--- config.mk ---
export PLATFORM = ihp-sg13g2
export DESIGN_NAME = imem_loader
export DESIGN_NICKNAME = d
export VERILOG_FILES = /design/src/rtl/imem_loader.sv
export SDC_FILE = /design/constraint.sdc
export NUM_CORES = 1
export LEC_CHECK = 0
export BUFFER_PORTS_ARGS = -buffer_cell sg13g2_buf_2
export CAP_MARGIN = 30
export CORE_MARGIN = 24
export CORE_UTILIZATION = 40
export DETAILED_ROUTE_END_ITERATION = 8
export MAX_ROUTING_LAYER = Metal4
export SLEW_MARGIN = 20
export SYNTH_ARGS = -nofsm -noshare
export SYNTH_HDL_FRONTEND = slang
export SYNTH_SLANG_ARGS = --single-unit
--- constraint.sdc ---
create_clock -name clk -period 1.9 [get_ports clk]
set_clock_uncertainty 0.15 [all_clocks]
set_input_delay 0.095 -clock clk [delete_from_list [all_inputs] [get_ports clk]]
set_output_delay 0.095 -clock clk [all_outputs]
set_load 0.005 [all_outputs]
--- src/rtl/imem_loader.sv ---
// Byte-stream loader for the instruction memory: takes a 16-bit word count and then
// big-endian 32-bit words, and writes them to consecutive word addresses from 0.
module imem_loader #(
    parameter int DEPTH = 1024,
    parameter int CNT_W = 11
) (
    input  logic             clk,
    input  logic             rst_n,
    input  logic             start,
    input  logic             in_valid,
    input  logic [7:0]       in_data,
    output logic             in_ready,
    output logic             mem_we,
    output logic [31:0]      mem_addr,
    output logic [31:0]      mem_wdata,
    output logic             cpu_hold,
    output logic             busy,
    output logic             done,
    output logic             err,
    output logic [CNT_W-1:0] words_loaded,
    output logic [2:0]       dbg_state
);

    // Handshake: a byte moves on a rising edge where in_valid and in_ready are both 1.
    // in_ready depends only on the state, never on in_valid.
    typedef enum logic [2:0] {
        S_IDLE   = 3'd0,
        S_LEN_HI = 3'd1,
        S_LEN_LO = 3'd2,
        S_DATA   = 3'd3,
        S_WRITE  = 3'd4,
        S_DONE   = 3'd5,
        S_ERR    = 3'd6
    } state_t;

    localparam logic [16:0] DEPTH_L = 17'(DEPTH);

    state_t           state_q, state_d;
    logic [7:0]       len_hi_q, len_hi_d;
    logic [CNT_W-1:0] len_q, len_d;
    logic [CNT_W-1:0] wl_q, wl_d;
    logic [1:0]       bcnt_q, bcnt_d;
    logic [23:0]      part_q, part_d;
    logic [31:0]      addr_q, addr_d;
    logic [31:0]      wdata_q, wdata_d;

    logic             xfer;
    logic [15:0]      len_full;
    logic [CNT_W-1:0] wl_inc;

    assign xfer     = in_valid & in_ready;
    assign len_full = {len_hi_q, in_data};
    assign wl_inc   = wl_q + CNT_W'(1);

    always_comb begin
        state_d  = state_q;
        len_hi_d = len_hi_q;
        len_d    = len_q;
        wl_d     = wl_q;
        bcnt_d   = bcnt_q;
        part_d   = part_q;
        addr_d   = addr_q;
        wdata_d  = wdata_q;
        in_ready = 1'b0;
        mem_we   = 1'b0;

        case (state_q)
            S_IDLE, S_DONE, S_ERR: begin
                if (start) begin
                    state_d = S_LEN_HI;
                    wl_d    = '0;
                    bcnt_d  = '0;
                    part_d  = '0;
                end
            end
            S_LEN_HI: begin
                in_ready = 1'b1;
                if (xfer) begin
                    len_hi_d = in_data;
                    state_d  = S_LEN_LO;
                end
            end
            S_LEN_LO: begin
                in_ready = 1'b1;
                if (xfer) begin
                    // Range check uses the full 16-bit count; only the low bits are kept.
                    if (len_full == 16'd0) begin
                        state_d = S_DONE;
                    end else if ({1'b0, len_full} > DEPTH_L) begin
                        state_d = S_ERR;
                    end else begin
                        len_d   = CNT_W'(len_full);
                        state_d = S_DATA;
                    end
                end
            end
            S_DATA: begin
                in_ready = 1'b1;
                if (xfer) begin
                    bcnt_d = bcnt_q + 2'd1;
                    if (bcnt_q == 2'd3) begin
                        wdata_d = {part_q, in_data};
                        addr_d  = 32'(wl_q);
                        state_d = S_WRITE;
                    end else begin
                        part_d = {part_q[15:0], in_data};
                    end
                end
            end
            S_WRITE: begin
                mem_we = 1'b1;
                wl_d   = wl_inc;
                state_d = (wl_inc == len_q) ? S_DONE : S_DATA;
            end
            default: state_d = S_IDLE;
        endcase
    end

    always_ff @(posedge clk or negedge rst_n) begin
        if (!rst_n) begin
            state_q  <= S_IDLE;
            len_hi_q <= '0;
            len_q    <= '0;
            wl_q     <= '0;
            bcnt_q   <= '0;
            part_q   <= '0;
            addr_q   <= '0;
            wdata_q  <= '0;
        end else begin
            state_q  <= state_d;
            len_hi_q <= len_hi_d;
            len_q    <= len_d;
            wl_q     <= wl_d;
            bcnt_q   <= bcnt_d;
            part_q   <= part_d;
            addr_q   <= addr_d;
            wdata_q  <= wdata_d;
        end
    end

    // The CPU stays held in ERR so a rejected image can never run.
    assign busy         = (state_q == S_LEN_HI) || (state_q == S_LEN_LO) ||
                          (state_q == S_DATA)   || (state_q == S_WRITE);
    assign cpu_hold     = busy || (state_q == S_ERR);
    assign done         = (state_q == S_DONE);
    assign err          = (state_q == S_ERR);
    assign mem_addr     = addr_q;
    assign mem_wdata    = wdata_q;
    assign words_loaded = wl_q;
    assign dbg_state    = state_q;

endmodule
* After elaboration in Yosys (flattened, before gate mapping)
Index checks and enable logic that the tools add are counted.
** Storage, ports and cells
- Flip-flop bits (word level) :: 102
- Logic and storage cells :: 65
** Cells by class
- $add $sub $neg :: 2
- $lt $le $gt $ge :: 1
- Eq/ne operators :: 14
- Mux-type cells :: 20
- Bitwise logic cells :: 3
- Reductions and logical operators :: 17
** Operators by type and width (number)
- $mux 24 :: 3
- $pmux 24 s2 :: 1
- $mux 3 :: 8
- $pmux 11 s2 :: 1
- $gt 16x11->1 const B :: 1
- $logic_not 16->1 :: 1
- $pmux 3 s5 :: 1
- $ne 2x2->1 const B :: 6
- $add 11x1->11 const B :: 1
- $eq 11x11->1 :: 1
- $mux 11 :: 1
- $eq 3x3->1 const B :: 3
- $reduce_and 4->1 :: 2
- $eq 3x2->1 const B :: 2
- $reduce_and 3->1 :: 2
- $reduce_or 3->1 :: 2
- $reduce_and 5->1 :: 1
- $logic_or 1x1->1 :: 4
- $mux 2 :: 2
- $pmux 2 s2 :: 1
- $reduce_and 2->1 :: 2
- $reduce_bool 2->1 :: 2
- $eq 3x1->1 const B :: 1
- $logic_not 3->1 :: 1
- 5 further kinds :: 7

* Logic depth before layout (Yosys ltp)
Gate-level depths: netlist of the first run.
- Word-level depth :: 6
- Mapped depth :: 9

* Worst setup path before layout of the first run
OpenSTA, ideal clock, no wires.
- Path type :: register to register
- Start :: register wl_q[2], in the netlist words_loaded[2]
- End :: register state_q[2], in the netlist dbg_state[2]
- Setup time :: 0.127 ns
- Data arrival time :: 1.276 ns
- Data required time :: 1.623 ns
- Setup slack :: 0.347 ns
- Stages on the path, launching flop included :: 9
- Clock period less this slack :: 1.553 ns
- Path through :: dfrbpq_1 > buf_16 > nand3_1 > buf_4 > nor4_1 > mux2_1 > a21o_1 > or4_1 > o21ai_1
** Between the ends
- Word-level cells in the longest chain between the ends :: 4
** Ends and longest elaborated chain
- start: declaration :: line 41 : logic [CNT_W-1:0] wl_q, wl_d;
- start signal: assignment :: line 133 : wl_q <= wl_d;
- $add 11x1->11 :: line 53 : assign wl_inc = wl_q + CNT_W'(1);
- $eq 11x11->1 :: line 113 : state_d = (wl_inc == len_q) ? S_DONE : S_DATA;
- $mux 3 :: line 113
- $pmux 3 s5 :: line 67 : case (state_q)
- end signal: assignment :: line 130 : state_q <= state_d;
- end: declaration :: line 38 : state_t state_q, state_d;
No other way between the ends.
A chain may end at the register's enable or synchronous reset.

* Final worst setup path of the first run
- Start :: input in_data[3]
- End :: register len_q[6]
** Between the ends
- Word-level cells in the longest chain between the ends :: 3
** Ends and longest elaborated chain
- start: declaration :: line 11 : input logic [7:0] in_data,
- $gt 16x11->1 or $logic_not 16->1 (tied branches) :: line 89, 87
- $not 1->1 (no source line)
- $reduce_and 4->1 (no source line) *
- end signal: assignment :: line 132 : len_q <= len_d;
- end: declaration :: line 40 : logic [CNT_W-1:0] len_q, len_d;
Every way passes the cells marked *; elsewhere a longest branch is shown, timed or not.

==> results of run 1 <==
[what timing repair did]
item                      4_1_cts  5_1_grt
hold buffers                   11        0
gates resized for setup         0        0
hold endpoints to repair       38        0
[flip-flops by register name, indices dropped and copies added, names as in the netlist]
| name | count |
|---|---|
| mem_wdata | 32 |
| part_q | 24 |
| len_q | 11 |
| mem_addr | 11 |
| words_loaded | 11 |
| len_hi_q | 8 |
| dbg_state | 3 |
| bcnt_q | 2 |
[worst max-delay path: stages]
cell and delay (ps):
sg13g2_dlygate4sd3_1 360, sg13g2_buf_2 110, sg13g2_nor4_1 180, sg13g2_nand3_1 200, sg13g2_xnor2_1 110, sg13g2_nand4_1 290
sg13g2_buf_1 220, sg13g2_mux2_1 170
[stage by stage]
step                util, %  total power [µW]  std cells  area [µm²]
global route           48.9              7900        576       10400
finish                 48.9              7520        576       10400
detailed placement     44.3              5640        538        9440
CTS                    48.9              7580        576       10400
floorplan                 -              5090        465        9000
global placement       44.3              5600        538        9440
[kinds of logic (layout without fill, tap and decap cells)]
| family | count (synthesis) | count (layout) | share of synthesized area [%] |
|---|---|---|---|
| AO/OA/AOI/OAI | 81 | 81 | 9.15 |
| XOR/XNOR | 9 | 9 | 1.48 |
| AND/OR/NAND/NOR | 95 | 95 | 9.70 |
| buffers and inverters | 89 | 200 | 9.16 |
| flip-flops | 102 | 102 | 56.5 |
| multiplexers | 68 | 68 | 14.0 |
| other | 1 | 21 | 0.0820 |
[cell usage in the layout, fill, tap and decap left out, types with 20 or more instances in the layout]
| cell | count |
|---|---|
| sg13g2_o21ai_1 | 36 |
| sg13g2_a22oi_1 | 26 |
| sg13g2_mux2_1 | 66 |
| sg13g2_buf_2 | 77 |
| sg13g2_inv_1 | 44 |
| sg13g2_buf_1 | 50 |
| sg13g2_tielo | 21 |
| sg13g2_nor2_1 | 20 |
| sg13g2_dfrbpq_1 | 102 |
[how the worst max path moves through the flow]
stage	depth (start not counted)	slack, ps	from	end
3_3_place_gp	6	280	words_loaded[5]$_DFFE_PN0P_	dbg_state[1]$_DFFE_PN0P_
2_1_floorplan	8	350	words_loaded[2]$_DFFE_PN0P_	dbg_state[2]$_DFFE_PN0P_
6_report	8	190	in_data[3]	len_q[6]$_DFFE_PN0P_
3_5_place_dp	6	210	words_loaded[5]$_DFFE_PN0P_	dbg_state[2]$_DFFE_PN0P_
4_1_cts	8	190	in_data[3]	len_q[6]$_DFFE_PN0P_
5_1_grt	6	70	words_loaded[3]$_DFFE_PN0P_	dbg_state[1]$_DFFE_PN0P_
[cell type report]
type,instances,area [µm²]
clock buffer,17,749
clock inverter,10,54.4
fill,1191,10900
inverter,35,192
multi-input combinational,253,3040
sequential,102,5000
tie,21,152
timing repair buffer,138,1240
[layer usage]
layer | up-vias | wire [µm]
Metal5 | - | 0
Metal4 | 0 | 116
Metal3 | 33 | 7410
Metal2 | 1592 | 9270
Metal1 | 1818 | -
[report_power, final]
group | internal, µW | switching [µW]
Sequential | 3840 | 300
Clock | 1280 | 631
Combinational | 747 | 730
==> qor.tcl, run 1 <==
set qor(outcome) {finished with violations}
set qor(violated_checks) {fanout limit}
set qor(cts_h_tree_lvls) 4
set qor(route.antenna.remaining_nets) 0
set qor(groute.layer.metal3.usage_pct) 9.49
set qor(ys.flop_type) {sg13g2_dfrbpq_1}
set qor(cp-end-kind) {flip-flop}
set qor(hold_class) {flip-flop to flip-flop}
set qor(cts-buffers-inserted) 17
set qor(synth.avg_cell_area_um2) 19.9
set qor(detailedRoute.firstPassIterationCount) 4
set qor(ys_seq_elements) 102
set qor(rr_worst_depth) 6
set qor(grt_max_degree) 17
set qor(clk_root_buffer_cell) {sg13g2_buf_8}
set qor(timing_max_transition_violations_final) 0
set qor(setup-violations-final) 0
set qor(die_w_um) 197
set qor(first_pass_grt_wire_length_um) 26300
set qor(yosysTopAreaCellShare_pct) 56.5
set qor(min-delay-start) {mem_wdata[18]$_DFFE_PN0P_}
set qor(yosysWarnings) 1
set qor(dp_slack_ps) 213
set qor(hold_depth) 1
set qor(worst_ir_drop_vdd_uv) 10800
set qor(core_outline_area_mm2) 0.0213
set qor(hold_violations) 0
set qor(drv_fanout) 1
set qor(floorplan.initialDensity_pct) 41.6
set qor(wirelength_um) 16800
set qor(synth_sequential_area_ratio_pct) 56.5
set qor(final.period_utilization_pct) 90.0
set qor(fin_worst_hold_slack_ps) 165
set qor(fin_crit_ps) 1710
set qor(maxSlewHeadroom_pct) 87.5
set qor(netlist-cell-type-count) 36
set qor(timing.final.ws_setup_ps) 190
set qor(area_growth_syn_to_fin_pct) 17.7
set qor(diodes) 0
set qor(most_instantiated_library_cell_after_synthesis) {sg13g2_dfrbpq_1}
set qor(worstSkewPairLatency_ps) 300
set qor(synth_commonest_cells) {sg13g2_dfrbpq_1, sg13g2_mux2_1, sg13g2_o21ai_1, sg13g2_inv_1, sg13g2_buf_1}
set qor(ctsLongestPathBuffers) 2
set qor(grt_util_metal4_pct) 0
set qor(post_synthesis_cell_area_mm2) 0.00885
set qor(worst_hold_path.endpoint) {mem_wdata[18]$_DFFE_PN0P_}
set qor(setup_repair_after_global_routing_missed_its_margin) {no}
set qor(r2r-end) {dbg_state[2]$_DFFE_PN0P_}
set qor(critical_path_required_ps) 1930
set qor(setup.reg_to_reg.worst_slack_ps) 230
set qor(power.density_mw_per_mm2) 721
set qor(synthesis.instances) 445
set qor(global_route.peak_usage_layer) {Metal2}
set qor(post-cts-setup-buffer-count) 0
set qor(drive_above_1_share_pct) 17.5
set qor(cts.sinks) 102
set qor(clkSlewWorstSetupHoldPaths_ps) 30
set qor(worstSetupPathType) {primary input to flip-flop}
set qor(start_kind) {primary input}
set qor(tapCellCount) 0
set qor(top_level_ports) 96
set qor(first_global_vias) 3754
set qor(top_cells_by_area_synth) {sg13g2_dfrbpq_1, sg13g2_mux2_1, sg13g2_o21ai_1, sg13g2_a22oi_1, sg13g2_buf_1}
set qor(max_cap_viol_count) 0
set qor(tritoncts) {built}
set qor(die-height_um) 197
set qor(worst-slew-pin-transition_ps) 315
set qor(antenna_found_initial) 0
set qor(crit_arrival_ps) 1740
set qor(grt.overflow.total) 0
set qor(die_area_mm2) 0.0387
set qor(cp_max_fo) 6
set qor(synth_top_cell_by_area) {sg13g2_dfrbpq_1}
set qor(detail_route.drc_violations) 0
set qor(rows) 38
set qor(rr_startpoint) {words_loaded[5]$_DFFE_PN0P_}
set qor(grt.metal2_usage_pct) 15.0
set qor(dp.final_hpwl_um) 13000
set qor(grt_util_all_layers_pct) 8.27
set qor(timing.setup.tns_ps) 0
set qor(routed_wire_length_per_instance_um) 29.2
set qor(route.vias.total) 3443
set qor(final_nets) 580
set qor(port_buffers) 74
set qor(detail_route.vias_per_cell) 5.98
set qor(drc_violation_total_after_the_first_tritonroute_iteration) 173
set qor(globalplace.congestion) 0.688
set qor(max_clock_freq_mhz) 585
set qor(leakage_power_uw) 0.748
(Power assumes the default switching activity.)
==> inputs of run 2 (changes only) <==
Settings changed: ABC_AREA from default to 1, GPL_TIMING_DRIVEN from default to 0.
==> run 2 against run 1 <==
The flow still finishes with violations (fanout limit). Maximum frequency decreased by 3.0%. Non-clock buffer count increased by 26. Clock power about the same. Cell area decreased by 0.47%. Synthesized cell count increased by 11%. Area after synthesis decreased by 6.5%. Clock-buffer cell count unchanged. Sequential power decreased by 8.0%. Die area decreased by 5.0%. Power decreased by 7.9%. Largest cell class unchanged.
==> qor.tcl, run 2 <==
set qor(outcome) {finished with violations}
set qor(violated_checks) {fanout limit}
set qor(multi_input_area_mm2) 0.00269
set qor(tapCellCount) 0
set qor(floorplan.initialDensity_pct) 41.2
set qor(top_cells_by_area_synth) {sg13g2_dfrbpq_1, sg13g2_nand2_1, sg13g2_o21ai_1, sg13g2_inv_1, sg13g2_buf_1}
set qor(grt_util_all_layers_pct) 8.94
set qor(final.period_utilization_pct) 92.8
set qor(tritoncts) {built}
set qor(filler_cell_count) 1150
set qor(flip_flop_count_of_the_largest_register_after_layout) 32
set qor(metal3RoutedLength_um) 7980
set qor(core_outline_area_mm2) 0.0201
set qor(rr_worst_depth) 12
set qor(grt.metal2_usage_pct) 15.7
set qor(synth_top_cell_by_area) {sg13g2_dfrbpq_1}
set qor(final_util_pct) 51.7
set qor(detailedRoute.firstPassIterationCount) 4
set qor(setup-violations-final) 0
set qor(die_area_mm2) 0.0368
set qor(critical-path-top-delay-family) {simple AND/OR/NAND/NOR gates}
set qor(yosysTopAreaCellShare_pct) 60.4
set qor(area_growth_syn_to_fin_pct) 25.4
set qor(yosysWarnings) 1
set qor(first_pass_grt_wire_length_um) 26500
set qor(cp-startpoint) {words_loaded[0]$_DFFE_PN0P_}
set qor(wl_metal2_um) 9220
set qor(critical_path.endpoint) {dbg_state[2]$_DFFE_PN0P_}
set qor(min-delay-start) {start}
set qor(wirelength_um) 17500
set qor(setup_repair_after_global_routing_missed_its_margin) {no}
set qor(ctsLongestPathBuffers) 2
set qor(maxSlewHeadroom_pct) 89.5
set qor(pwr-share-comb_pct) 17.6
set qor(setup.reg_to_reg.worst_slack_ps) 140
set qor(port_buffers) 74
set qor(leakage_power_uw) 0.668
set qor(clkSlewWorstSetupHoldPaths_ps) 30
set qor(final_nets) 669
set qor(worstSkewPairLatency_ps) 290
set qor(die_w_um) 192
set qor(start_kind) {flip-flop}
set qor(hold_class) {primary input to flip-flop}
set qor(cts.sinks) 102
set qor(detail_route.drc_violations) 0
set qor(fin_crit_ps) 1760
set qor(ys_seq_elements) 102
set qor(timing.critical_path.cells) {buf_8 > nand2_2 > nor3_2 > nand3_1 > nor2_2 > nand3_1 > nand2_1 > nand2_2 > xnor2_1 > nor2b_1 > nand3_1 > a21oi_1}
set qor(cp-end-kind) {flip-flop}
set qor(synth.avg_cell_area_um2) 16.7
set qor(synthesis.instances) 494
set qor(cts-buffers-inserted) 17
set qor(route.metal4.wl_um) 327
set qor(drive_above_1_share_pct) 18.0
set qor(timing.setup.tns_ps) 0
set qor(rows) 37
set qor(worst_ir_drop_vdd_uv) 7580
set qor(route.vias.total) 3735
set qor(cts_h_tree_lvls) 4
set qor(cpMaxStageDelayCell) {sg13g2_dfrbpq_2}
set qor(post_synthesis_cell_area_mm2) 0.00827
set qor(power.share.switching_pct) 22.5
set qor(routed_wire_length_per_instance_um) 26.4
set qor(mostFrequentLayoutCells) {sg13g2_nand2_1, sg13g2_dfrbpq_1, sg13g2_buf_2}
set qor(most_instantiated_library_cell_after_synthesis) {sg13g2_nand2_1}
set qor(max_clock_freq_mhz) 567
set qor(grt.overflow.total) 0
set qor(ys.flop_type) {sg13g2_dfrbpq_1}
set qor(layout.cells.most_common) {sg13g2_nand2_1}
set qor(global_route.peak_usage_layer) {Metal2}
set qor(crit_cells) 12
set qor(worstSetupPathType) {flip-flop to flip-flop}
set qor(timing_max_transition_violations_final) 0
set qor(top_level_ports) 96
set qor(clk_root_buffer_cell) {sg13g2_buf_8}
set qor(power_frac_clock_pct) 27.4
set qor(first_global_vias) 3902
set qor(r2r-end) {dbg_state[2]$_DFFE_PN0P_}
set qor(cell_internal_pwr_uw) 5370
set qor(detail_route.vias_per_cell) 5.62
set qor(route.antenna.remaining_nets) 0
set qor(hold_violations) 0
set qor(critical_path_required_ps) 1920
set qor(globalplace.congestion) 0.641
set qor(cp_max_fo) 8
set qor(cp_dominant_cell_by_count) {sg13g2_nand3_1}
set qor(groute.layer.metal3.usage_pct) 10.6
set qor(synth_commonest_cells) {sg13g2_nand2_1, sg13g2_dfrbpq_1, sg13g2_o21ai_1, sg13g2_inv_1, sg13g2_buf_1}
set qor(grt_util_metal4_pct) 0
set qor(netlist-cell-type-count) 26
set qor(sequentialPowerShare_pct) 55.0
set qor(drc_violation_total_after_the_first_tritonroute_iteration) 192
set qor(dp.final_hpwl_um) 13700
set qor(switchingPower_uw) 1560
set qor(grt_max_degree) 17
set qor(drv_fanout) 1
set qor(rr_startpoint) {words_loaded[0]$_DFFE_PN0P_}
set qor(die-height_um) 192
set qor(ff_latch_area_mm2) 0.00500
set qor(antenna_found_initial) 0
set qor(dp_slack_ps) -145
set qor(timing.final.ws_setup_ps) 138
set qor(crit_arrival_ps) 1780
set qor(max_cap_viol_count) 0
set qor(synth_sequential_area_ratio_pct) 60.4
set qor(cp_slowest_stage_delay_ps) 210
set qor(diodes) 0
set qor(critical_path.n_buffers_inverters) 1
set qor(power.density_mw_per_mm2) 668
set qor(worst-slew-pin-transition_ps) 264
[run 2: changes by cell type after synthesis, moves of 8 or more]
cell	previous run	this run
sg13g2_mux2_1	66	10
sg13g2_inv_1	34	49
sg13g2_a21oi_1	12	20
sg13g2_o21ai_1	36	78
sg13g2_a22oi_1	26	1
sg13g2_nand2_1	16	117
[run 2: worst register-to-register path, stage by stage (launching register included)]
cell             delay (ps)
sg13g2_dfrbpq_2         210
sg13g2_buf_8            100
sg13g2_nand2_2           60
sg13g2_nor3_2           140
sg13g2_nand3_1          180
sg13g2_nor2_2           100
sg13g2_nand3_1          160
sg13g2_nand2_1           80
sg13g2_nand2_2           70
sg13g2_xnor2_1          100
sg13g2_nor2b_1          120
sg13g2_nand3_1           80
sg13g2_a21oi_1           90
[run 2: through the flow]
| step | total power (µW) | hold slack, ps | instance area, µm² | cells |
|---|---|---|---|---|
| 3_3_place_gp | 4950 | 127 | 9090 | 588 |
| 5_1_grt | 7230 | 58.4 | 10400 | 665 |
| 4_1_cts | 6980 | 3.37 | 10300 | 659 |
| 6_report | 6930 | 15.9 | 10400 | 665 |
| 3_5_place_dp | 5040 | 131 | 9340 | 622 |
| 2_1_floorplan | 4510 | 42.0 | 8420 | 514 |
[run 2: cells by family after synthesis]
logic type	synth area share, %
compound gates	11.0
xor+xnor	1.58
buf+inv	7.28
flops	60.4
mux	2.19
other cells	0.0877
simple gates	17.4
[run 2: worst min-delay path by stage]
| stage | to | cells after the start |
|---|---|---|
| finish | bcnt_q[0]$_DFFE_PN0P_ | 4 |
| global placement | part_q[19]$_DFFE_PN0P_ | 2 |
| global route | bcnt_q[1]$_DFFE_PN0P_ | 4 |
| floorplan | bcnt_q[0]$_DFFE_PN0P_ | 0 |
| CTS | bcnt_q[0]$_DFFE_PN0P_ | 4 |
| detailed placement | part_q[16]$_DFFE_PN0P_ | 2 |
[run 2: cell type report]
type	count	area share, %
multi-input combinational	302	26.0
tie	21	1.47
buffer	39	2.83
clock inverter	10	0.525
clock buffer	17	7.22
timing repair buffer	125	11.2
sequential	102	48.2
inverter	49	2.61
[run 2: timing repair]
item                                   4_1_cts  5_1_grt
endpoints found under the hold margin       34        0
gates resized for setup                      7       14
setup buffers                                0        7
setup endpoints to repair                   26       49
hold buffers                                10        0
gates cloned                                 0        0
pin swaps                                    1        9
[run 2: routing by layer]
metal / share of wire, % / up-vias
Metal1: - / 1979
Metal4: 1.9 / 0
Metal3: 46 / 56
Metal5: 0 / -
Metal2: 53 / 1700
[run 2: power by group through the flow]
| stage | combinational, µW | sequential, µW | clock (µW) |
|---|---|---|---|
| floorplan | 728 | 3780 | 0 |
| global placement | 1130 | 3820 | 0 |
| detailed placement | 1220 | 3820 | 0 |
| CTS | 1240 | 3800 | 1940 |
| global route | 1380 | 3850 | 2010 |
| finish | 1220 | 3810 | 1900 |
==> inputs of run 3 (changes only) <==
Settings changed: BUFFER_PORTS_ARGS -buffer_cell sg13g2_buf_2 to default, DONT_BUFFER_PORTS from default to 1.
==> run 3 against run 2 <==
The flow finishes with violations (hold timing, fanout limit). Via count decreased by 5.5%. Combinational power is 13% lower. Global-route usage decreased by 0.43 points. Cell area down 6.6%. Critical path depth increased by 2. Clock power hardly changed. Power down 1.8%. Routed wire length decreased by 3.6%. Highest routed layer unchanged.
==> qor.tcl, run 3 (synthesis gave the netlist of run 2 again) <==
set qor(outcome) {finished with violations}
set qor(violated_checks) {hold timing, fanout limit}
set qor(layout.cells.most_common) {sg13g2_nand2_1}
set qor(clkSlewWorstSetupHoldPaths_ps) 30
set qor(route.antenna.remaining_nets) 0
set qor(floorplan.initialDensity_pct) 41.2
set qor(antenna_found_initial) 0
set qor(critical_path.n_buffers_inverters) 4
set qor(grt_max_degree) 103
set qor(worst_ir_drop_vdd_uv) 8790
set qor(port_buffers) 0
set qor(first_global_vias) 3524
set qor(drv_fanout) 1
set qor(cts.hold.buffers_added) 12
set qor(diodes) 0
set qor(flip_flop_count_of_the_largest_register_after_layout) 32
set qor(final_nets) 585
set qor(drive_above_1_share_pct) 7.92
set qor(maxSlewHeadroom_pct) 87.2
set qor(worstSkewPairLatency_ps) 300
set qor(grt.overflow.total) 0
set qor(cp_dominant_cell_by_count) {sg13g2_nand2_2}
set qor(r2r-end) {dbg_state[1]$_DFFE_PN0P_}
set qor(core_outline_area_mm2) 0.0201
set qor(detail_route.drc_violations) 0
set qor(cp-end-kind) {flip-flop}
set qor(timing_max_transition_violations_final) 0
set qor(filler_cell_count) 1133
set qor(total_power_uw) 6810
set qor(wirelength_um) 16900
set qor(cp_max_fo) 8
set qor(top_level_ports) 96
set qor(clk_root_buffer_cell) {sg13g2_buf_8}
set qor(tapCellCount) 0
set qor(start_kind) {flip-flop}
set qor(rr_startpoint) {words_loaded[0]$_DFFE_PN0P_}
set qor(setup.reg_to_reg.worst_slack_ps) 150
set qor(cts_h_tree_lvls) 4
set qor(route.vias.total) 3528
set qor(hold_class) {primary input to async pin}
set qor(die-height_um) 192
set qor(critical_path_required_ps) 1920
set qor(final.period_utilization_pct) 92.3
set qor(ff_latch_area_mm2) 0.00500
set qor(cp_slowest_stage_delay_ps) 220
set qor(grt_util_all_layers_pct) 8.51
set qor(crit_arrival_ps) 1770
set qor(cts.sinks) 102
set qor(multi_input_area_mm2) 0.00269
set qor(area_growth_syn_to_fin_pct) 17.2
set qor(routed_wire_length_per_instance_um) 29.1
set qor(leakage_power_uw) 0.709
set qor(detail_route.vias_per_cell) 6.07
set qor(detailedRoute.firstPassIterationCount) 4
set qor(cpMaxStageDelayCell) {sg13g2_dfrbpq_2}
set qor(ctsLongestPathBuffers) 2
set qor(setup-violations-final) 0
set qor(die_w_um) 192
set qor(timing.critical_path.cells) {buf_16 > buf_8 > nand2_2 > nor3_2 > nand4_1 > buf_2 > nor3_2 > nand2_2 > nand2_2 > xnor2_1 > buf_1 > nand3_1 > nand2_1 > a21oi_1}
set qor(worstSetupPathType) {flip-flop to flip-flop}
set qor(max_cap_viol_count) 0
set qor(max_clock_freq_mhz) 570
set qor(drc_violation_total_after_the_first_tritonroute_iteration) 272
set qor(fin_worst_hold_slack_ps) -242
set qor(first_pass_grt_wire_length_um) 25100
set qor(rr_worst_depth) 14
set qor(die_area_mm2) 0.0368
set qor(worst-slew-pin-transition_ps) 322
set qor(power.density_mw_per_mm2) 702
set qor(cts-buffers-inserted) 17
set qor(mostFrequentLayoutCells) {sg13g2_nand2_1, sg13g2_dfrbpq_1, sg13g2_o21ai_1}
set qor(globalplace.congestion) 0.628
set qor(rows) 37
set qor(fin_crit_ps) 1750
set qor(tritoncts) {built}
set qor(dp.final_hpwl_um) 12500
set qor(hold_violations) 102
set qor(critical-path-top-delay-family) {simple AND/OR/NAND/NOR gates}
[run 3: changes by cell type in the layout (fill, tap and decap cells not counted), sizes merged]
cell and delta:
dlygate4sd3 +2, buf -86
[run 3: worst max-delay path by stage]
stage | startpoint | end | slack, ps | cells past startpoint
after floorplan | words_loaded[0]$_DFFE_PN0P_ | dbg_state[2]$_DFFE_PN0P_ | 410 | 11
after global placement | dbg_state[1]$_DFFE_PN0P_ | mem_wdata[18]$_DFFE_PN0P_ | 120 | 9
after CTS | dbg_state[1]$_DFFE_PN0P_ | part_q[17]$_DFFE_PN0P_ | -8 | 11
final | words_loaded[0]$_DFFE_PN0P_ | dbg_state[1]$_DFFE_PN0P_ | 150 | 14
after detailed placement | dbg_state[1]$_DFFE_PN0P_ | mem_wdata[19]$_DFFE_PN0P_ | -160 | 11
after global routing | words_loaded[0]$_DFFE_PN0P_ | dbg_state[1]$_DFFE_PN0P_ | -0.2 | 14
[run 3: layout make-up]
class,instances,share of cell area [%]
buffer,40,3.50
inverter,49,2.77
timing repair buffer,40,4.53
multi-input combinational,302,27.8
clock inverter,10,0.561
sequential,102,51.6
tie,21,1.57
clock buffer,17,7.73
[run 3: worst register-to-register path: stages (launching register included)]
cell             delay, ps
sg13g2_dfrbpq_2        220
sg13g2_buf_16           80
sg13g2_buf_8            80
sg13g2_nand2_2          60
sg13g2_nor3_2          150
sg13g2_nand4_1         110
sg13g2_buf_2           120
sg13g2_nor3_2          120
sg13g2_nand2_2         100
sg13g2_nand2_2          70
sg13g2_xnor2_1         100
sg13g2_buf_1            90
sg13g2_nand3_1          90
sg13g2_nand2_1          50
sg13g2_a21oi_1          60
[run 3: metal layers]
metal,vias up,GRT usage (%),routed length (µm)
Metal5,-,-,0
Metal4,0,0.159,291
Metal3,63,10.1,7800
Metal2,1659,14.9,8810
Metal1,1806,-,-
[run 3: per-stage QoR]
| step | instances | TNS, ps | instance area (µm²) | util [%] | setup WS [ps] |
|---|---|---|---|---|---|
| final | 581 | 0 | 9690 | 48.3 | 146 |
| after global routing | 581 | -0.216 | 9690 | 48.3 | -0.216 |
| after CTS | 572 | -13.4 | 9570 | 47.7 | -8.25 |
| after detailed placement | 531 | -3540 | 8540 | 42.6 | -164 |
| after global placement | 514 | 0 | 8420 | 41.9 | 121 |
| after floorplan | 514 | 0 | 8420 | - | 411 |
[run 3: repair_timing]
item	in CTS	in global routing
gates resized for setup	6	14
setup buffers	2	9
setup endpoints to repair	26	43
pin swaps	0	5
endpoints found under the hold margin	138	102
[run 3: where the power goes]
| part | switching [µW] | internal, µW | total [µW] |
|---|---|---|---|
| clock | 628 | 1280 | 1900 |
| combinational | 630 | 425 | 1060 |
| sequential | 251 | 3600 | 3850 |
| total | 1510 | 5300 | 6810 |
